The PDK used here is IHP SG13G2 with a modified .lib file: the timing, capacitance and power values were changed, while the .lef, .gds and wire RC files are unchanged. All results below are for the modified .lib, and differ from what the original PDK gives.

<file path="src/rtl/alu16_seq_pkg.sv">
// Shared constants for the 16-bit ALU sequencer: ALU opcodes, FSM states,
// operand/byte widths and small opcode classification helpers.
package alu16_seq_pkg;

    localparam int WORD_W = 16;
    localparam int BYTE_W = 8;

    localparam logic [2:0] OP_MOV = 3'b000;
    localparam logic [2:0] OP_ADD = 3'b001;
    localparam logic [2:0] OP_AND = 3'b010;
    localparam logic [2:0] OP_OR  = 3'b011;
    localparam logic [2:0] OP_SUB = 3'b100;

    typedef enum logic [1:0] {
        S_IDLE = 2'b00,
        S_LO   = 2'b01,
        S_HI   = 2'b10,
        S_DONE = 2'b11
    } state_t;

    function automatic logic is_legal_op(input logic [2:0] op);
        return (op <= OP_SUB);
    endfunction

    // ADD and SUB are the only ops whose ALU carry-out is meaningful.
    function automatic logic is_arith_op(input logic [2:0] op);
        return (op == OP_ADD) || (op == OP_SUB);
    endfunction

endpackage

</file>
<file path="src/rtl/alu16_seq_if.sv">
// Bus bundle for the sequencer: request/response handshakes plus the
// drive/return lines of the external byte-wide ALU.
// Optional flag outputs appear when ALU16_SEQ_FLAGS_EN is defined.
interface alu16_seq_if;
    import alu16_seq_pkg::*;

    logic                req_valid;
    logic                req_ready;
    logic [2:0]          req_op;
    logic [WORD_W-1:0]   req_a;
    logic [WORD_W-1:0]   req_b;
    logic                req_cin;

    logic                rsp_valid;
    logic                rsp_ready;
    logic [WORD_W-1:0]   rsp_result;
    logic                rsp_carry;
    logic                rsp_err;
`ifdef ALU16_SEQ_FLAGS_EN
    logic                rsp_zero;
    logic                rsp_neg;
`endif

    logic [BYTE_W-1:0]   alu_x;
    logic [BYTE_W-1:0]   alu_y;
    logic                alu_carry_in;
    logic [2:0]          alu_opcode;
    logic [BYTE_W-1:0]   alu_result;
    logic                alu_overflow;

    // Sequencer side.
    modport slave (
        input  req_valid, req_op, req_a, req_b, req_cin, rsp_ready,
               alu_result, alu_overflow,
        output req_ready, rsp_valid, rsp_result, rsp_carry, rsp_err,
`ifdef ALU16_SEQ_FLAGS_EN
               rsp_zero, rsp_neg,
`endif
               alu_x, alu_y, alu_carry_in, alu_opcode
    );

    // Decode/register-file side together with the ALU.
    modport master (
        output req_valid, req_op, req_a, req_b, req_cin, rsp_ready,
               alu_result, alu_overflow,
        input  req_ready, rsp_valid, rsp_result, rsp_carry, rsp_err,
`ifdef ALU16_SEQ_FLAGS_EN
               rsp_zero, rsp_neg,
`endif
               alu_x, alu_y, alu_carry_in, alu_opcode
    );

endinterface

</file>
<file path="src/rtl/alu16_seq_beatmux.sv">
// Per-beat ALU drive decode: selects the low or high operand byte and
// applies the SUB operand swap/inversion (a - b computed as a + ~b + 1).
// Drives the idle pattern (all zero, MOV opcode) when no beat is active.
module alu16_seq_beatmux
    import alu16_seq_pkg::*;
(
    input  logic                i_active,
    input  logic                i_beat_hi,
    input  logic [2:0]          i_op,
    input  logic [WORD_W-1:0]   i_a,
    input  logic [WORD_W-1:0]   i_b,
    input  logic                i_cin,
    input  logic                i_carry_q,
    output logic [BYTE_W-1:0]   o_x,
    output logic [BYTE_W-1:0]   o_y,
    output logic                o_carry_in,
    output logic [2:0]          o_opcode
);

    logic [BYTE_W-1:0] w_a_byte;
    logic [BYTE_W-1:0] w_b_byte;

    assign w_a_byte = i_beat_hi ? i_a[WORD_W-1:BYTE_W] : i_a[BYTE_W-1:0];
    assign w_b_byte = i_beat_hi ? i_b[WORD_W-1:BYTE_W] : i_b[BYTE_W-1:0];

    // Operand/opcode/carry selection for the current beat.
    always_comb begin
        o_x        = '0;
        o_y        = '0;
        o_carry_in = 1'b0;
        o_opcode   = OP_MOV;
        if (i_active) begin
            case (i_op)
                OP_ADD: begin
                    o_opcode   = OP_ADD;
                    o_x        = w_a_byte;
                    o_y        = w_b_byte;
                    o_carry_in = i_beat_hi ? i_carry_q : i_cin;
                end
                OP_SUB: begin
                    o_opcode   = OP_ADD;
                    o_x        = ~w_b_byte;
                    o_y        = w_a_byte;
                    o_carry_in = i_beat_hi ? i_carry_q : 1'b1;
                end
                OP_AND, OP_OR, OP_MOV: begin
                    o_opcode   = i_op;
                    o_x        = w_a_byte;
                    o_y        = w_b_byte;
                end
                default: ;
            endcase
        end
    end

endmodule

</file>
<file path="src/rtl/alu16_sequencer.sv">
// 16-bit operation sequencer over an external combinational 8-bit ALU.
// Runs low byte then high byte, chaining carry between beats.
// Optional build macro: ALU16_SEQ_FLAGS_EN adds rsp_zero/rsp_neg.
//
// state  | meaning
// IDLE   | ready for a request, ALU driven idle
// LO     | low-byte beat on the ALU
// HI     | high-byte beat, response registered
// DONE   | response valid, waiting for rsp_ready
module alu16_sequencer
    import alu16_seq_pkg::*;
(
    input  logic         clk,
    input  logic         reset,
    alu16_seq_if.slave   bus
);

    state_t             r_state;
    state_t             w_state_nxt;

    logic [2:0]         r_op;
    logic [WORD_W-1:0]  r_a;
    logic [WORD_W-1:0]  r_b;
    logic               r_cin;
    logic               r_carry_q;
    logic [BYTE_W-1:0]  r_res_lo;

    logic               r_req_ready;
    logic               r_rsp_valid;
    logic [WORD_W-1:0]  r_rsp_result;
    logic               r_rsp_carry;
    logic               r_rsp_err;
`ifdef ALU16_SEQ_FLAGS_EN
    logic               r_rsp_zero;
    logic               r_rsp_neg;
`endif

    logic [WORD_W-1:0]  w_full_result;
    logic               w_arith;

    assign w_full_result = {bus.alu_result, r_res_lo};
    assign w_arith       = is_arith_op(r_op);

    alu16_seq_beatmux u_beatmux (
        .i_active   ((r_state == S_LO) || (r_state == S_HI)),
        .i_beat_hi  (r_state == S_HI),
        .i_op       (r_op),
        .i_a        (r_a),
        .i_b        (r_b),
        .i_cin      (r_cin),
        .i_carry_q  (r_carry_q),
        .o_x        (bus.alu_x),
        .o_y        (bus.alu_y),
        .o_carry_in (bus.alu_carry_in),
        .o_opcode   (bus.alu_opcode)
    );

    // State register.
    always_ff @(posedge clk) begin
        if (reset) r_state <= S_IDLE;
        else       r_state <= w_state_nxt;
    end

    // Next-state decode; illegal opcodes skip both beats.
    always_comb begin
        w_state_nxt = r_state;
        case (r_state)
            S_IDLE: if (bus.req_valid)
                        w_state_nxt = is_legal_op(bus.req_op) ? S_LO : S_DONE;
            S_LO:   w_state_nxt = S_HI;
            S_HI:   w_state_nxt = S_DONE;
            S_DONE: if (bus.rsp_ready) w_state_nxt = S_IDLE;
            default: w_state_nxt = S_IDLE;
        endcase
    end

    // Operand latch, beat capture and registered response outputs.
    always_ff @(posedge clk) begin
        if (reset) begin
            r_op         <= '0;
            r_a          <= '0;
            r_b          <= '0;
            r_cin        <= 1'b0;
            r_carry_q    <= 1'b0;
            r_res_lo     <= '0;
            r_req_ready  <= 1'b1;
            r_rsp_valid  <= 1'b0;
            r_rsp_result <= '0;
            r_rsp_carry  <= 1'b0;
            r_rsp_err    <= 1'b0;
`ifdef ALU16_SEQ_FLAGS_EN
            r_rsp_zero   <= 1'b0;
            r_rsp_neg    <= 1'b0;
`endif
        end else begin
            r_req_ready <= (w_state_nxt == S_IDLE);
            r_rsp_valid <= (w_state_nxt == S_DONE);
            case (r_state)
                S_IDLE: if (bus.req_valid) begin
                    r_op      <= bus.req_op;
                    r_a       <= bus.req_a;
                    r_b       <= bus.req_b;
                    r_cin     <= bus.req_cin;
                    r_carry_q <= 1'b0;
                    r_rsp_err <= !is_legal_op(bus.req_op);
                    if (!is_legal_op(bus.req_op)) begin
                        r_rsp_result <= '0;
                        r_rsp_carry  <= 1'b0;
`ifdef ALU16_SEQ_FLAGS_EN
                        r_rsp_zero   <= 1'b0;
                        r_rsp_neg    <= 1'b0;
`endif
                    end
                end
                S_LO: begin
                    r_res_lo  <= bus.alu_result;
                    r_carry_q <= w_arith ? bus.alu_overflow : 1'b0;
                end
                S_HI: begin
                    r_rsp_result <= w_full_result;
                    r_rsp_carry  <= w_arith ? bus.alu_overflow : 1'b0;
`ifdef ALU16_SEQ_FLAGS_EN
                    r_rsp_zero   <= (w_full_result == '0);
                    r_rsp_neg    <= w_full_result[WORD_W-1];
`endif
                end
                default: ;
            endcase
        end
    end

    assign bus.req_ready  = r_req_ready;
    assign bus.rsp_valid  = r_rsp_valid;
    assign bus.rsp_result = r_rsp_result;
    assign bus.rsp_carry  = r_rsp_carry;
    assign bus.rsp_err    = r_rsp_err;
`ifdef ALU16_SEQ_FLAGS_EN
    assign bus.rsp_zero   = r_rsp_zero;
    assign bus.rsp_neg    = r_rsp_neg;
`endif

endmodule

</file>
<file path="src/flat_wrapper.sv">
// flat-port wrapper written by rule: the top's interface ports become plain ports
module alu16_sequencer_flat import alu16_seq_pkg::*;
  (clk, reset, bus_req_valid, bus_req_op, bus_req_a, bus_req_b, bus_req_cin, bus_rsp_ready, bus_alu_result, bus_alu_overflow, bus_req_ready, bus_rsp_valid, bus_rsp_result, bus_rsp_carry, bus_rsp_err, bus_alu_x, bus_alu_y, bus_alu_carry_in, bus_alu_opcode);
  alu16_seq_if bus_i ();
  input  logic clk;
  input  logic reset;
  input wire logic [$bits(bus_i.req_valid)-1:0] bus_req_valid;
  input wire logic [$bits(bus_i.req_op)-1:0] bus_req_op;
  input wire logic [$bits(bus_i.req_a)-1:0] bus_req_a;
  input wire logic [$bits(bus_i.req_b)-1:0] bus_req_b;
  input wire logic [$bits(bus_i.req_cin)-1:0] bus_req_cin;
  input wire logic [$bits(bus_i.rsp_ready)-1:0] bus_rsp_ready;
  input wire logic [$bits(bus_i.alu_result)-1:0] bus_alu_result;
  input wire logic [$bits(bus_i.alu_overflow)-1:0] bus_alu_overflow;
  output wire logic [$bits(bus_i.req_ready)-1:0] bus_req_ready;
  output wire logic [$bits(bus_i.rsp_valid)-1:0] bus_rsp_valid;
  output wire logic [$bits(bus_i.rsp_result)-1:0] bus_rsp_result;
  output wire logic [$bits(bus_i.rsp_carry)-1:0] bus_rsp_carry;
  output wire logic [$bits(bus_i.rsp_err)-1:0] bus_rsp_err;
  output wire logic [$bits(bus_i.alu_x)-1:0] bus_alu_x;
  output wire logic [$bits(bus_i.alu_y)-1:0] bus_alu_y;
  output wire logic [$bits(bus_i.alu_carry_in)-1:0] bus_alu_carry_in;
  output wire logic [$bits(bus_i.alu_opcode)-1:0] bus_alu_opcode;
  assign bus_i.req_valid = bus_req_valid;
  assign bus_i.req_op = bus_req_op;
  assign bus_i.req_a = bus_req_a;
  assign bus_i.req_b = bus_req_b;
  assign bus_i.req_cin = bus_req_cin;
  assign bus_i.rsp_ready = bus_rsp_ready;
  assign bus_i.alu_result = bus_alu_result;
  assign bus_i.alu_overflow = bus_alu_overflow;
  assign bus_req_ready = bus_i.req_ready;
  assign bus_rsp_valid = bus_i.rsp_valid;
  assign bus_rsp_result = bus_i.rsp_result;
  assign bus_rsp_carry = bus_i.rsp_carry;
  assign bus_rsp_err = bus_i.rsp_err;
  assign bus_alu_x = bus_i.alu_x;
  assign bus_alu_y = bus_i.alu_y;
  assign bus_alu_carry_in = bus_i.alu_carry_in;
  assign bus_alu_opcode = bus_i.alu_opcode;
  alu16_sequencer u_core (.clk(clk), .reset(reset), .bus(bus_i));
endmodule
</file>
<file path="config.mk">
export PLATFORM = ihp-sg13g2
export DESIGN_NAME = alu16_sequencer_flat
export DESIGN_NICKNAME = d
export VERILOG_FILES = /design/src/rtl/alu16_seq_pkg.sv /design/src/rtl/alu16_seq_if.sv /design/src/rtl/alu16_seq_beatmux.sv /design/src/rtl/alu16_sequencer.sv /design/src/flat_wrapper.sv
export SDC_FILE = /design/constraint.sdc
export NUM_CORES = 1
export LEC_CHECK = 0
export BUFFER_PORTS_ARGS = -buffer_cell sg13g2_buf_2
export CORE_ASPECT_RATIO = 0.7
export CORE_MARGIN = 30
export CORE_UTILIZATION = 50
export DETAILED_ROUTE_END_ITERATION = 6
export LIB_FILES = /design/modified/sg13g2_stdcell_typ_1p20V_25C.lib
export PLACE_DENSITY = 0.87
export SYNTH_ARGS = -nofsm -noshare
export SYNTH_HDL_FRONTEND = slang
export SYNTH_HIERARCHICAL = 1
export SYNTH_SLANG_ARGS = --single-unit
</file>
<file path="constraint.sdc">
create_clock -name clk -period 2.15 [get_ports clk]
set_clock_uncertainty 0.15 [all_clocks]
set_input_delay 0.43 -clock clk [delete_from_list [all_inputs] [get_ports clk]]
set_output_delay 0.43 -clock clk [all_outputs]
set_load 0.01 [all_outputs]
</file>
<file path="ihp-sg13g2_excerpts/config.mk">
# Excerpt of ihp-sg13g2/config.mk
# A value set with ?= is a default, which the design's own settings replace.
export DONT_USE_CELLS += \
sg13g2_lgcp_1 \
sg13g2_sighold \
sg13g2_slgcp_1 \
sg13g2_dfrbp_2
export IO_PLACER_V ?= Metal2
export IO_PLACER_H ?= Metal3
export CORE_MARGIN ?= 17.5
export PLACE_DENSITY ?= 0.65
export MIN_ROUTING_LAYER    ?= Metal2
export MAX_ROUTING_LAYER    ?= Metal5
</file>
<file path="ihp-sg13g2_excerpts/tech.lef">
# Excerpt of ihp-sg13g2/lef/sg13g2_tech.lef
LAYER Metal2
  TYPE ROUTING ;
  DIRECTION VERTICAL ;
  PITCH 0.48 ;
  WIDTH 0.20 ;
END Metal2
LAYER Metal3
  TYPE ROUTING ;
  DIRECTION HORIZONTAL ;
  PITCH 0.42 ;
  WIDTH 0.20 ;
END Metal3
LAYER Metal4
  TYPE ROUTING ;
  DIRECTION VERTICAL ;
  PITCH 0.48 ;
  WIDTH 0.20 ;
END Metal4
LAYER Metal5
  TYPE ROUTING ;
  DIRECTION HORIZONTAL ;
  PITCH 0.42 ;
  WIDTH 0.20 ;
END Metal5
# Excerpt of ihp-sg13g2/lef/sg13g2_stdcell.lef
SITE CoreSite
  CLASS CORE ;
  SIZE 0.48 BY 3.78 ;
END CoreSite
</file>
<file path="ihp-sg13g2_excerpts/setRC.tcl">
# Excerpt of ihp-sg13g2/setRC.tcl
# kohm/um and pF/um, for estimates until the routed wires are extracted.
set_layer_rc -layer Metal2 -resistance 2.53519E-03 -capacitance 1.69121E-04
set_layer_rc -layer Metal3 -resistance 1.54329E-03 -capacitance 1.82832E-04
set_layer_rc -layer Metal4 -resistance 6.31424E-04 -capacitance 1.66454E-04
set_layer_rc -layer Metal5 -resistance 6.84051E-04 -capacitance 8.57431E-05
set_wire_rc -signal -resistance 2.07259E-03 -capacitance 1.73072E-04
set_wire_rc -clock -resistance 2.48603E-03 -capacitance 1.44812E-04
</file>
<file path="ihp-sg13g2_excerpts/modified/cells.lib">
/* modified .lib: these are not the original PDK's values */
/* An excerpt, not the whole library; the values are the modified ones that the flow read. Cells:
   for some kinds of gate, the type with the most total area after synthesis (run 1). Some cells of
   the worst setup path after synthesis (run 1) are included. Some of that path's arcs have their
   delay table, with only the index points near the path's slews and loads. The other tables are
   samples, cut to their first index points. Other cells, attributes and tables are omitted. */
/* /design/modified/sg13g2_stdcell_typ_1p20V_25C.lib (modified) */
library (sg13g2_stdcell_typ_1p20V_25C) {
  delay_model : table_lookup;
  capacitive_load_unit (1,pf);
  leakage_power_unit : "1pW";
  time_unit : "1ns";
  voltage_unit : "1V";
  nom_voltage : 1.2;
  power_lut_template (POWER_7x7ds1) {
    variable_1 : input_transition_time;
    variable_2 : total_output_net_capacitance;
  }
  lu_table_template (TIMING_DELAY_7x7ds1) {
    variable_1 : input_net_transition;
    variable_2 : total_output_net_capacitance;
  }
  power_lut_template (passive_POWER_7x1ds1) {
    variable_1 : input_transition_time;
  }
  cell (sg13g2_a21oi_1) {
    area : 9.072;
    cell_leakage_power : 90.4368;
    pin (Y) {
      direction : "output";
      function : "!((A1*A2)+B1)";
      max_capacitance : 0.3;
      timing () {
        related_pin : "A1";
        timing_sense : negative_unate;
        timing_type : combinational;
        cell_rise (TIMING_DELAY_7x7ds1) {
          index_1 ("0.0186, 0.0966");
          index_2 ("0.001, 0.0234");
          values ( \
            "0.0342444, 0.130453", \
            "0.0530329, 0.154148" \
          );
        }
      }
      internal_power () {
        related_pin : "B1";
        rise_power (POWER_7x7ds1) {
          index_1 ("0.0186, 0.0966, 0.174");
          index_2 ("0.001, 0.0234, 0.039");
          values ( \
            "0.00154335, 0.00185128, 0.00182287", \
            "0.00150244, 0.00168001, 0.00171306", \
            "0.00160842, 0.00162732, 0.00166827" \
          );
        }
      }
    }
    pin (A1) {
      direction : "input";
      capacitance : 0.00283308;
      rise_capacitance : 0.00280676;
      fall_capacitance : 0.0028594;
    }
    pin (A2) {
      direction : "input";
      capacitance : 0.00286652;
      rise_capacitance : 0.00291007;
      fall_capacitance : 0.00282297;
    }
    pin (B1) {
      direction : "input";
      capacitance : 0.00270559;
      rise_capacitance : 0.00277187;
      fall_capacitance : 0.00263932;
    }
  }
  cell (sg13g2_and2_1) {
    area : 9.072;
    cell_leakage_power : 104.584;
    pin (X) {
      direction : "output";
      function : "(A*B)";
      max_capacitance : 0.3;
      timing () {
        related_pin : "B";
        timing_sense : positive_unate;
        timing_type : combinational;
        cell_rise (TIMING_DELAY_7x7ds1) {
          index_1 ("0.0186, 0.0966");
          index_2 ("0.001, 0.0234");
          values ( \
            "0.0850373, 0.167648", \
            "0.122138, 0.205697" \
          );
        }
      }
    }
    pin (A) {
      direction : "input";
      capacitance : 0.00226288;
      rise_capacitance : 0.00226449;
      fall_capacitance : 0.00226126;
    }
    pin (B) {
      direction : "input";
      capacitance : 0.00225715;
      rise_capacitance : 0.00230465;
      fall_capacitance : 0.00220964;
    }
  }
  cell (sg13g2_buf_2) {
    area : 9.072;
    pin (X) {
      direction : "output";
      function : "A";
      max_capacitance : 0.6;
      timing () {
        related_pin : "A";
        timing_sense : positive_unate;
        timing_type : combinational;
        cell_rise (TIMING_DELAY_7x7ds1) {
          index_1 ("0.0186, 0.0966, 0.174");
          index_2 ("0.001, 0.0468");
          values ( \
            "0.0437333, 0.0984376", \
            "0.0729366, 0.128484", \
            "0.0918317, 0.148535" \
          );
        }
      }
    }
    pin (A) {
      direction : "input";
      capacitance : 0.00324788;
      rise_capacitance : 0.00330212;
      fall_capacitance : 0.00319364;
    }
  }
  cell (sg13g2_buf_8) {
    area : 23.5872;
    cell_leakage_power : 595.713;
    pin (X) {
      direction : "output";
      function : "A";
      max_capacitance : 2.4;
    }
    pin (A) {
      direction : "input";
      capacitance : 0.0106216;
      rise_capacitance : 0.010799;
      fall_capacitance : 0.0104442;
    }
  }
  cell (sg13g2_dfrbpq_1) {
    area : 48.9888;
    cell_leakage_power : 260.363;
    pin (Q) {
      direction : "output";
      function : "IQ";
      max_capacitance : 0.3;
      timing () {
        related_pin : "CLK";
        timing_sense : non_unate;
        timing_type : rising_edge;
        cell_rise (TIMING_DELAY_7x7ds1) {
          index_1 ("0.0186, 0.0966, 0.174");
          index_2 ("0.0234, 0.039");
          values ( \
            "0.217125, 0.259575", \
            "0.254508, 0.297071", \
            "0.279545, 0.322098" \
          );
        }
      }
    }
    pin (CLK) {
      direction : "input";
      capacitance : 0.00312974;
      rise_capacitance : 0.00335537;
      fall_capacitance : 0.0028665;
      internal_power () {
        rise_power (passive_POWER_7x1ds1) {
          index_1 ("0.0186, 0.0966, 0.174");
          values ( \
            "0.010384, 0.0100209, 0.0100457" \
          );
        }
      }
    }
    pin (D) {
      direction : "input";
      capacitance : 0.00160417;
      rise_capacitance : 0.00159277;
      fall_capacitance : 0.00161558;
    }
    pin (RESET_B) {
      direction : "input";
      capacitance : 0.00574793;
      rise_capacitance : 0.00575915;
      fall_capacitance : 0.00573857;
    }
    ff (IQ,IQN) {
      clear : "RESET_B'";
      clocked_on : "CLK";
      next_state : "D";
    }
  }
  cell (sg13g2_inv_1) {
    area : 5.4432;
    cell_leakage_power : 66.1534;
    pin (Y) {
      direction : "output";
      function : "!(A)";
      max_capacitance : 0.3;
      timing () {
        related_pin : "A";
        timing_sense : negative_unate;
        timing_type : combinational;
        cell_fall (TIMING_DELAY_7x7ds1) {
          index_1 ("0.0186, 0.0966, 0.174, 0.3294");
          index_2 ("0.001, 0.0234");
          values ( \
            "0.0171001, 0.0620475", \
            "0.0341284, 0.101351", \
            "0.0433498, 0.13063", \
            "0.0550126, 0.174442" \
          );
        }
      }
    }
    pin (A) {
      direction : "input";
      capacitance : 0.00309685;
      rise_capacitance : 0.00315274;
      fall_capacitance : 0.00304097;
    }
  }
  cell (sg13g2_mux2_1) {
    area : 18.144;
    cell_leakage_power : 179.827;
    pin (X) {
      direction : "output";
      function : "(!S*A0)+(S*A1)";
      max_capacitance : 0.3;
      timing () {
        related_pin : "A0";
        timing_sense : positive_unate;
        timing_type : combinational;
        cell_rise (TIMING_DELAY_7x7ds1) {
          index_1 ("0.0186, 0.0966");
          index_2 ("0.001, 0.0234");
          values ( \
            "0.0707639, 0.134018", \
            "0.102573, 0.166126" \
          );
        }
      }
    }
    pin (A0) {
      direction : "input";
      capacitance : 0.00239127;
      rise_capacitance : 0.00242779;
      fall_capacitance : 0.00235475;
    }
    pin (A1) {
      direction : "input";
      capacitance : 0.00248076;
      rise_capacitance : 0.00251713;
      fall_capacitance : 0.0024444;
    }
    pin (S) {
      direction : "input";
      capacitance : 0.00434327;
      rise_capacitance : 0.00438307;
      fall_capacitance : 0.00430347;
    }
  }
  cell (sg13g2_nand2_1) {
    area : 7.2576;
    cell_leakage_power : 44.6851;
    pin (Y) {
      direction : "output";
      function : "!(A*B)";
      max_capacitance : 0.3;
      internal_power () {
        related_pin : "B";
        rise_power (POWER_7x7ds1) {
          index_1 ("0.0186, 0.0966");
          index_2 ("0.001, 0.0234, 0.039");
          values ( \
            "0.00172634, 0.00185691, 0.00183506", \
            "0.00159133, 0.00173643, 0.00174103" \
          );
        }
      }
    }
    pin (A) {
      direction : "input";
      capacitance : 0.00337654;
      rise_capacitance : 0.00342534;
      fall_capacitance : 0.00332774;
    }
    pin (B) {
      direction : "input";
      capacitance : 0.0034844;
      rise_capacitance : 0.00362236;
      fall_capacitance : 0.00334643;
    }
  }
  cell (sg13g2_nand2b_1) {
    area : 9.072;
    pin (Y) {
      direction : "output";
      function : "!(!A_N*B)";
      max_capacitance : 0.3;
      timing () {
        related_pin : "A_N";
        timing_sense : positive_unate;
        timing_type : combinational;
        cell_rise (TIMING_DELAY_7x7ds1) {
          index_1 ("0.0186, 0.0966");
          index_2 ("0.001, 0.0234, 0.039");
          values ( \
            "0.0614661, 0.138724, 0.190079", \
            "0.10082, 0.178752, 0.230328" \
          );
        }
      }
    }
    pin (A_N) {
      direction : "input";
      capacitance : 0.00262335;
      rise_capacitance : 0.00265836;
      fall_capacitance : 0.00258834;
    }
    pin (B) {
      direction : "input";
      capacitance : 0.00353968;
      rise_capacitance : 0.00367814;
      fall_capacitance : 0.00340124;
    }
  }
  cell (sg13g2_nor2b_1) {
    area : 9.072;
    cell_leakage_power : 145.889;
    pin (Y) {
      direction : "output";
      function : "!(A+!B_N)";
      max_capacitance : 0.3;
    }
    pin (A) {
      direction : "input";
      capacitance : 0.003362;
      rise_capacitance : 0.00344699;
      fall_capacitance : 0.00327702;
    }
    pin (B_N) {
      direction : "input";
      capacitance : 0.00260582;
      rise_capacitance : 0.00264055;
      fall_capacitance : 0.0025711;
    }
  }
  cell (sg13g2_nor2b_2) {
    area : 12.7008;
    pin (Y) {
      direction : "output";
      function : "!(A+!B_N)";
      max_capacitance : 0.6;
      timing () {
        related_pin : "B_N";
        timing_sense : positive_unate;
        timing_type : combinational;
        cell_rise (TIMING_DELAY_7x7ds1) {
          index_1 ("0.0186, 0.0966, 0.174");
          index_2 ("0.001, 0.0468, 0.078");
          values ( \
            "0.0675593, 0.184025, 0.261251", \
            "0.100262, 0.216829, 0.294301", \
            "0.121974, 0.239223, 0.316664" \
          );
        }
      }
    }
    pin (A) {
      direction : "input";
      capacitance : 0.0065224;
      rise_capacitance : 0.00670218;
      fall_capacitance : 0.00634263;
    }
    pin (B_N) {
      direction : "input";
      capacitance : 0.00308254;
      rise_capacitance : 0.00313377;
      fall_capacitance : 0.00303131;
    }
  }
  cell (sg13g2_o21ai_1) {
    area : 9.072;
    cell_leakage_power : 67.1192;
    pin (Y) {
      direction : "output";
      function : "!((A1+A2)*B1)";
      max_capacitance : 0.3;
      timing () {
        related_pin : "A1";
        timing_sense : negative_unate;
        timing_type : combinational;
        cell_rise (TIMING_DELAY_7x7ds1) {
          index_1 ("0.0186, 0.0966");
          index_2 ("0.001, 0.0234");
          values ( \
            "0.0648363, 0.216918", \
            "0.0924879, 0.248351" \
          );
        }
      }
    }
    pin (A1) {
      direction : "input";
      capacitance : 0.00401214;
      rise_capacitance : 0.00412237;
      fall_capacitance : 0.00390191;
    }
    pin (A2) {
      direction : "input";
      capacitance : 0.00397531;
      rise_capacitance : 0.00419777;
      fall_capacitance : 0.00375286;
    }
    pin (B1) {
      direction : "input";
      capacitance : 0.00381946;
      rise_capacitance : 0.00392655;
      fall_capacitance : 0.00371237;
    }
  }
  cell (sg13g2_or2_1) {
    area : 9.072;
    cell_leakage_power : 99.9586;
    pin (X) {
      direction : "output";
      function : "(A+B)";
      max_capacitance : 0.3;
      timing () {
        related_pin : "A";
        timing_sense : positive_unate;
        timing_type : combinational;
        cell_rise (TIMING_DELAY_7x7ds1) {
          index_1 ("0.0186, 0.0966");
          index_2 ("0.001, 0.0234");
          values ( \
            "0.0648217, 0.140692", \
            "0.10756, 0.184032" \
          );
        }
      }
    }
    pin (A) {
      direction : "input";
      capacitance : 0.00249344;
      rise_capacitance : 0.00248389;
      fall_capacitance : 0.00250297;
    }
    pin (B) {
      direction : "input";
      capacitance : 0.00232009;
      rise_capacitance : 0.00237245;
      fall_capacitance : 0.00226772;
    }
  }
  cell (sg13g2_tiehi) {
    area : 7.2576;
    cell_leakage_power : 34.259;
    pin (L_HI) {
      direction : "output";
      function : "1";
    }
  }
  cell (sg13g2_xnor2_1) {
    area : 14.5152;
    cell_leakage_power : 142.18;
    pin (Y) {
      direction : "output";
      function : "!(A^B)";
      max_capacitance : 0.3;
      timing () {
        related_pin : "A";
        timing_sense : non_unate;
        timing_type : combinational;
        cell_rise (TIMING_DELAY_7x7ds1) {
          index_1 ("0.0186, 0.0966, 0.174");
          index_2 ("0.001, 0.0234");
          values ( \
            "0.0380773, 0.13049", \
            "0.0573565, 0.153008", \
            "0.069333, 0.172457" \
          );
        }
      }
    }
    pin (A) {
      direction : "input";
      capacitance : 0.0047223;
      rise_capacitance : 0.00475018;
      fall_capacitance : 0.00469442;
    }
    pin (B) {
      direction : "input";
      capacitance : 0.00427418;
      rise_capacitance : 0.00429207;
      fall_capacitance : 0.00425629;
    }
  }
}
</file>
# results with the modified .lib
### Yosys cells after proc, flatten, opt, wreduce, memory -nomap -nowiden

Index checks and enable logic that the tools add are counted.

| cells by class | value |
|---|---|
| multiplexer cells | 25 |
| equal/unequal tests | 10 |
| bitwise operators | 1 |
| reductions and logical operators | 14 |
| order comparisons | 1 |

Operator list:

| operator | number |
|---|---|
| $mux W16 | 2 |
| $mux W8 | 4 |
| $pmux W16 S2 | 1 |
| $pmux W8 S2 | 2 |
| $not A8 Y8 | 1 |
| $pmux W2 S4 | 1 |
| $mux W1 | 7 |
| $eq A2 B2 Y1 const B | 3 |
| $eq A3 B2 Y1 const B | 2 |
| $mux W2 | 3 |
| $pmux W1 S2 | 3 |
| $pmux W3 S2 | 1 |
| $logic_not A2 Y1 | 2 |
| $ne A2 B2 Y1 const B | 2 |
| $reduce_and A2 Y1 | 2 |
| $reduce_bool A2 Y1 | 2 |
| $reduce_or A4 Y1 | 1 |
| $eq A3 B1 Y1 const B | 1 |
| $eq A3 B3 Y1 const B | 1 |
| $le A3 B3 Y1 const B | 1 |
| $logic_not A3 Y1 | 1 |
| $mux W3 | 1 |
| $reduce_and A3 Y1 | 1 |
| $reduce_or A3 Y1 | 1 |
| 4 further kinds | 5 |

| storage, ports and cells | value |
|---|---|
| output and inout port bits | 40 |
| logic and storage cells | 63 |
| bits in registers | 67 |
| bits of input ports | 49 |

### Longest topological paths before layout

Gate-level depths: netlist (run 1).

| depth | value |
|---|---|
| depth in word-level cells | 5 |
| depth in mapped cells | 8 |
| depth with buffers taken out | 6 |

### Modules after synthesis

Netlist (run 1), hierarchy kept.

By module, submodules not included:

| module | cells an instance | area an instance (um^2) | instances |
|---|---|---|---|
| alu16_sequencer | 301 | 5316.1 | 1 |
| alu16_seq_beatmux | 85 | 861.8 | 1 |

### Worst setup path after synthesis (run 1)

OpenSTA, ideal clock, no wires.

| timing | value |
|---|---|
| kind | reg2out |
| start point | reg u_core.r_state[1] |
| end point | out bus_alu_opcode[1] |
| buffers on the path | 2 |
| arrival time | 1.108 ns |
| data required time | 1.570 ns |
| cell stages (with the launch flop) | 8 |
| setup slack | 0.462 ns |
| cells stage by stage | dfrbpq_1 -> inv_1 -> nor2_2 -> buf_8 -> nand2b_1 -> nor2b_2 -> buf_2 -> and2_1 |

| on the way | value |
|---|---|
| cells in the longest elaborated chain, start to end | 3 |

RTL lines:

| element | line | source |
|---|---|---|
| start: declaration | alu16_sequencer.sv:18 | `state_t r_state;` |
| start signal: assignment | alu16_sequencer.sv:61 | `else r_state <= w_state_nxt;` |
| $eq A2 B1 Y1 or $eq A2 B2 Y1 (tied branches) | alu16_sequencer.sv:45 | `.i_active ((r_state == S_LO) \|\| (r_state == S_HI)),` |
| $logic_or A1 B1 Y1 * | alu16_sequencer.sv:45 |  |
| $mux W3 * | alu16_seq_beatmux.sv:32 | `if (i_active) begin` |
| end: declaration | flat_wrapper.sv:23 | `output wire logic [$bits(bus_i.alu_opcode)-1:0] bus_alu_opcode;` |

Mark *: on every way between the ends. The rest lies on a longest branch, timed or not.

### Final worst setup path (run 1)

| timing | value |
|---|---|
| start point | reg u_core.r_state[1] |
| end point | out bus_alu_y[6] |

| on the way | value |
|---|---|
| cells in the longest elaborated chain, start to end | 4 |

RTL lines:

| element | line | source |
|---|---|---|
| $eq A2 B2 Y1 | alu16_sequencer.sv:45, alu16_sequencer.sv:46 |  |
| $mux W8 (on tied branches) | alu16_seq_beatmux.sv:23, alu16_seq_beatmux.sv:24 |  |
| $pmux W8 S2 | alu16_seq_beatmux.sv:33 | `case (i_op)` |
| $mux W8 * | alu16_seq_beatmux.sv:32 |  |
| end: declaration | flat_wrapper.sv:21 | `output wire logic [$bits(bus_i.alu_y)-1:0] bus_alu_y;` |

Marks and branches as above.

### Cells and area after synthesis (run 1), for the excerpt's cell types

Instances and area:

| cell type | number | area of all instances (um^2) |
|---|---|---|
| dfrbpq_1 | 67 | 3282.2 |
| nand2_1 | 117 | 849.1 |
| a21oi_1 | 65 | 589.7 |
| o21ai_1 | 42 | 381.0 |
| buf_8 | 7 | 165.1 |
| mux2_1 | 8 | 145.2 |
| and2_1 | 12 | 108.9 |
| nor2b_1 | 11 | 99.8 |
| buf_2 | 8 | 72.6 |
| nand2b_1 | 3 | 27.2 |
| nor2b_2 | 2 | 25.4 |
| inv_1 | 4 | 21.8 |
| or2_1 | 2 | 18.1 |
| xnor2_1 | 1 | 14.5 |
| tiehi | 1 | 7.3 |
| types not in the excerpt (14) | 36 | 370.1 |
| total | 386 | 6178.0 |

### Worst setup path after synthesis (run 1), arc by arc

OpenSTA, ideal clock, no wires.

| start of the path | value |
|---|---|
| kind | reg2out |
| clock arrival at the launching flip-flop | 0.0000 ns |

Arcs:

| cell type | pins | transitions | slew at the input (ns) | fanout | output load (pF) | arc delay (ns) |
|---|---|---|---|---|---|---|
| dfrbpq_1 | CLK to Q | rise to rise | 0.0000 | 6 | 0.0281 | 0.2211 |
| inv_1 | A to Y | rise to fall | 0.1197 | 4 | 0.0204 | 0.1003 |
| nor2_2 | A to Y | fall to rise | 0.0739 | 10 | 0.0434 | 0.1606 |
| buf_8 | A to X | rise to rise | 0.1691 | 10 | 0.0347 | 0.1018 |
| nand2b_1 | A_N to Y | rise to rise | 0.0291 | 3 | 0.0099 | 0.0975 |
| nor2b_2 | B_N to Y | rise to rise | 0.0870 | 8 | 0.0275 | 0.1636 |
| buf_2 | A to X | rise to rise | 0.1161 | 10 | 0.0371 | 0.1218 |
| and2_1 | B to X | rise to rise | 0.0677 | 1 | 0.0100 | 0.1418 |

| at the end point | value |
|---|---|
| arrival time | 1.1083 ns |
| data required time | 1.5700 ns |
| setup slack | 0.4617 ns |

# results with the modified .lib
==> impl_metrics.csv, run 1 <==
group,metric,value,unit
placed_design,gp_congestion,0.5061,
finish,drive_gt1_share,22.01,%
placed_design,dpl_cell_area,7337,um2
critical_path,critical_path_class,"flop to primary output",
synth,synthDistinctLibCells,29,
synth,seq_area_frac_synth,53.13,%
timing,worst_pin_slew,0.2429,ns
route,viasPerCell,5.515,
clock_network,clkTransAtPathRegs,0.02,ns
critical_path,crit_path_max_fanout,8,
placed_design,hpwl,11.91,mm
timing,layout_worst_path_cycle_share,94.73,%
synth,yosysTopAreaCellShare,53.13,%
power_and_ir_drop,ir_worst_vdd,9.789,mV
outcome,violations,"fanout limit",
clock_network,h-tree-depth,4,
synth,ys.warnings.count,5,
route,vias,3232,
route,first_iter_violations,170,
floorplanning,die_h,153,um
critical_path,cp.arrival,1.46,ns
critical_path,cp-start-kind,"flop",
critical_path,endpoint_kind,"primary output",
timing,drv_fanout,1,
timing,max_slew_margin,90.31,%
timing,slew_violations,0,
timing,holdWs,0.1342,ns
timing,rsz0062_at_grt,"false",
route,antenna_left,0,
synth,yosys-top-cells-area,"dfrbpq_1, nand2_1, a21oi_1",
clock_network,cts_root_buf,"buf_4",
placed_design,port-buffer-count,87,
grt,track_usage,6.661,%
grt,overflow,0,
power_and_ir_drop,total_power,2.846,mW
power_and_ir_drop,pwr_density_cell,360.3,nW/um2
floorplanning,rows,24,
floorplanning,core-area,12020,um2
hold_path,min_path_type,"flop to flop",
synth,syn_inst,386,
route,drc,0,
floorplanning,taps,0,
clock_network,clockBufferDepth,2,
finish,insertedDiodeCount,0,
critical_path,critical_path_required,1.57,ns
outcome,run_status,"complete, but fails checks",
synth,syn_avg_cell_area,16.01,um2
timing,min_period,2.037,ns
floorplanning,die-area,29510,um2
power_and_ir_drop,p_leak,186.4,nW
grt,grt_pass1_wl,21.88,mm
route,drt_wl_total,14.74,mm
finish,areaGrowthSynthToFinish,27.87,%
route,wl_per_cell,25.16,um
floorplanning,io_pins,89,
grt,grt_pass1_vias,3263,
synth,syn_area,6178,um2
floorplanning,dieWidth,192.9,um
timing,setup_viol,0,
timing,tns,0,ns
finish,fin_area,7900,um2
synth,synth_top_area_cell,"dfrbpq_1",
floorplanning,initial_core_util,51.40,%
flow_run,maxCapViolations,0,
finish,num-nets-final,624,
timing,hold_violations,0,
grt,antenna_found_initial,0,
synth,synthFlopType,"dfrbpq_1",
finish,final_core_util,65.73,%
synth,synth-seq-cells,67,
route,dr.pass1.iters,5,
clock_network,cts.sinks,67,
clock_network,cts_tree,"done",
timing,fmax,0.4910,GHz
clock_network,clk_latency,0.27,ns
grt,grt_max_degree,17,
clock_network,cts_buffers,17,
-- cell families (layout without fill, tap and decap cells) --
group           Yosys count  count (layout)  synth area share (%)
buf+inv                  30             164                 6.461
compound gates          110             110                 16.30
simple gates            168             168                 21.29
xor+xnor                  1               1                0.2350
mux                       8               8                 2.350
other cells               2              68                0.2350
flops                    67              67                 53.13
-- worst max-delay path, cell delays in order, from the launching register on --
cell,delay [ns]
dfrbpq_2,0.22
inv_2,0.07
nor2_2,0.12
buf_2,0.12
buf_2,0.11
buf_1,0.13
and2_1,0.16
nor2_1,0.05
o21ai_1,0.11
buf_2,0.09
-- registers in the layout (all words and copies together), names as in the netlist, 2 cells and up --
name,count
u_core/r_state,2
u_core/r_res_lo,8
u_core/r_a,16
u_core/bus.rsp_result,16
u_core/r_op,3
u_core/r_b,16
-- timing repair --
| action | 4_1_cts | 5_1_grt |
|---|---|---|
| pin swaps | 1 | 0 |
| setup buffers | 2 | 4 |
| setup endpoints to repair | 10 | 11 |
| cloned | 0 | 0 |
| hold buffers | 0 | 0 |
| resized for setup | 1 | 3 |
-- layout by cell type, fill, tap and decap left out, types with 8 or more instances in the layout --
cell and n:
buf_2 103, o21ai_1 42, tiehi 67, nor2_1 11, buf_1 40, nor2b_1 11
mux2_1 8, dfrbpq_1 66, and2_1 12, a21oi_1 65, buf_8 16, nand2_1 117
-- metrics by stage --
stage | cells | setup WS [ns]
after global placement | 550 | 0.3695
final | 586 | 0.1132
after detailed placement | 550 | 0.2761
after global routing | 586 | 0.04113
after CTS | 582 | 0.00007505
after floorplan | 452 | 0.4617
-- power by group --
group          internal (mW)  switching (mW)  total [mW]
registers               1.67          0.0316        1.71
logic                 0.0855           0.206       0.292
clock network          0.444           0.404       0.849
total                   2.20           0.642        2.85
-- path summary, 6_finish.rpt --
path	from	end	slack, ns	cells past startpoint
max	u_core/r_state[1]	bus_alu_y[6]	0.11	9
min	u_core/r_a[15]	u_core/r_a[15]	0.13	2
max reg2reg	u_core/r_state[0]	u_core/r_a[15]	0.69	7
min reg2reg	u_core/r_a[15]	u_core/r_a[15]	0.13	2
-- Yosys cell counts (4+ instances only) --
master / count
a21oi_1: 65
and2_1: 12
buf_1: 7
buf_2: 8
buf_8: 7
dfrbpq_1: 67
inv_1: 4
mux2_1: 8
nand2_1: 117
nor2_1: 11
nor2b_1: 11
o21ai_1: 42
-- final cells by class --
type	instances	area, um2
clock buffers	30	509.8
flip-flops and latches	67	3284
repair buffers	130	1107
fillers	612	4119
inverters	4	23.59
tie cells	68	493.5
multi-input cells	287	2482
-- per-layer routing --
layer   global-route usage (%)  wire length (um)  up-vias  share of wire, %
Metal1                       -                 -     1653                 -
Metal2                   16.54              7841     1461                53
Metal3                   10.34              6259      116                42
Metal4                  0.4153               630        2               4.3
Metal5                       0                10        -             0.068
(Power assumes the default switching activity.)
==> run 2: changes to the inputs <==
Settings changed: PLACE_DENSITY 0.87 to unset, PLACE_DENSITY_LB_ADDON set to 0.3.
# results with the modified .lib
==> run 2 against run 1 <==
Effect of this change: the run still ends with fanout limit unresolved; final cell count is the same; utilization did not move; clock power barely moved; hold slack about the same; global-route usage decreased by 0.092 points; highest routed layer is now Metal4.
==> impl_metrics.csv, run 2 (same netlist as run 1, synthesis figures left out) <==
group,metric,value,unit
floorplanning,dieWidth,192.9,um
placed_design,dp_cells,554,
critical_path,critical_path_class,"flop to primary output",
clock_network,clk_latency,0.28,ns
route,wl_per_cell,24.40,um
route,drc,0,
floorplanning,initial_core_util,51.40,%
critical_path,cp.arrival,1.44,ns
route,viasPerCell,5.307,
power_and_ir_drop,p_leak,186.0,nW
finish,insertedDiodeCount,0,
power_and_ir_drop,ir_worst_vdd,4.940,mV
critical_path,cp-start-kind,"flop",
timing,worst_pin_slew,0.2559,ns
finish,fillers,624,
finish,areaGrowthSynthToFinish,27.87,%
finish,drive_gt1_share,21.67,%
floorplanning,rows,24,
route,drt_wl_total,14.30,mm
timing,slew_violations,0,
outcome,violations,"fanout limit",
critical_path,crit_path_max_fanout,8,
hold_path,min_path_type,"flop to flop",
critical_path,endpoint_kind,"primary output",
floorplanning,io_pins,89,
critical_path,crit_chain,"inv_1 > nor2_2 > nand2b_2 > nand3b_1 > buf_2 > buf_1 > o21ai_1 > buf_2",
route,vias,3110,
timing,min_period,2.020,ns
grt,grt_pass1_vias,3263,
timing,hold_violations,0,
clock_network,clkTransAtPathRegs,0.03,ns
flow_run,maxCapViolations,0,
grt,grtUsagemetal4,0.07416,%
clock_network,cts_buffers,17,
power_and_ir_drop,pwr_density_cell,360.0,nW/um2
timing,setup_viol,0,
clock_network,clockBufferDepth,2,
clock_network,cts.sinks,67,
timing,holdWs,0.1338,ns
timing,layout_worst_path_cycle_share,93.96,%
grt,grt_max_degree,17,
outcome,run_status,"complete, but fails checks",
finish,final_common_cell,"nand2_1",
route,first_iter_violations,210,
timing,setup_slack,0.1299,ns
grt,overflow,0,
timing,max_slew_margin,89.79,%
timing,rsz0062_at_grt,"false",
critical_path,critical_path_required,1.57,ns
grt,use_metal2,15.90,%
clock_network,h-tree-depth,4,
grt,grtUsagemetal3,10.79,%
placed_design,port-buffer-count,87,
critical_path,path_common_cell,"buf_2",
critical_path,slowest_delay,0.25,ns
floorplanning,core-area,12020,um2
clock_network,cts_root_buf,"buf_4",
critical_path,crit_path_top_delay_cell,"dfrbpq_1",
placed_design,gp_congestion,0.5019,
route,antenna_left,0,
timing,tns,0,ns
grt,track_usage,6.569,%
finish,final_cells,586,
clock_network,cts_tree,"done",
floorplanning,die-area,29510,um2
grt,antenna_found_initial,0,
floorplanning,die_h,153,um
finish,mostFrequentLayoutCells,"nand2_1, buf_2, dfrbpq_1, tiehi, a21oi_1",
placed_design,place_ws,0.4004,ns
timing,drv_fanout,1,
route,dr.pass1.iters,4,
placed_design,hpwl,11.69,mm
grt,grt_pass1_wl,21.59,mm
finish,num-nets-final,624,
timing,fmax,0.4950,GHz
grt,busiest_layer,"Metal2",
floorplanning,taps,0,
## run 2: changes by cell type in the layout (fill, tap and decap cells not counted)
cell / before / now
nand2b_1: 3 / 2
nand2b_2: 0 / 1
buf_1: 40 / 41
dfrbpq_1: 66 / 67
inv_1: 3 / 4
buf_2: 103 / 102
dfrbpq_2: 1 / 0
inv_2: 1 / 0
## run 2: timing repair
| item | 4_1_cts | 5_1_grt |
|---|---|---|
| setup buffers | 0 | 2 |
| gates resized for setup | 0 | 2 |
| setup endpoints to repair | 0 | 15 |
| hold buffers | 0 | 0 |
## run 2: where the power goes
part	switching (mW)	internal, mW	total, mW
Sequential	0.0329	1.67	1.71
Clock	0.407	0.445	0.852
Combinational	0.201	0.0848	0.286
Total	0.641	2.20	2.84
## run 2: per-stage QoR
step | total power [mW] | utilization [%] | area [um2]
finish | 2.844 | 65.73 | 7900
global route | 2.953 | 65.73 | 7900
CTS | 2.859 | 65.53 | 7876
detailed placement | 1.998 | 61.29 | 7366
global placement | 1.989 | 61.29 | 7366
floorplan | 1.901 | - | 6657
## run 2: final cells by class
cell class | instances | area [um2] | area share (%)
Timing Repair Buffer | 130 | 1105 | 13.99
Inverter | 4 | 21.77 | 0.2756
Tie cell | 68 | 493.5 | 6.247
Clock buffer | 30 | 509.8 | 6.454
Multi-Input combinational cell | 287 | 2488 | 31.49
Sequential cell | 67 | 3282 | 41.55
## run 2: per-layer routing
metal	wire [um]	part of all wire (%)	up-vias
Metal3	6487	45	69
Metal1	-	-	1649
Metal2	7567	53	1392
Metal4	246	1.7	0
Metal5	0	0	-
## run 2: worst paths after layout
kind	to	from	depth (start not counted)	slack [ns]
worst min register to register	u_core/bus.rsp_result[6]	u_core/r_res_lo[6]	2	0.13
worst min-delay path	u_core/bus.rsp_result[6]	u_core/r_res_lo[6]	2	0.13
worst max register to register	u_core/r_b[9]	u_core/r_state[0]	6	0.86
worst max-delay path	bus_alu_x[2]	u_core/r_state[1]	8	0.13
## run 2: critical path, delay by kind of cell, from the launching register on
kind	cells	cell delay [ns]
compound gates	1	0.13
buf+inv	4	0.40
flops	1	0.25
simple gates	3	0.38
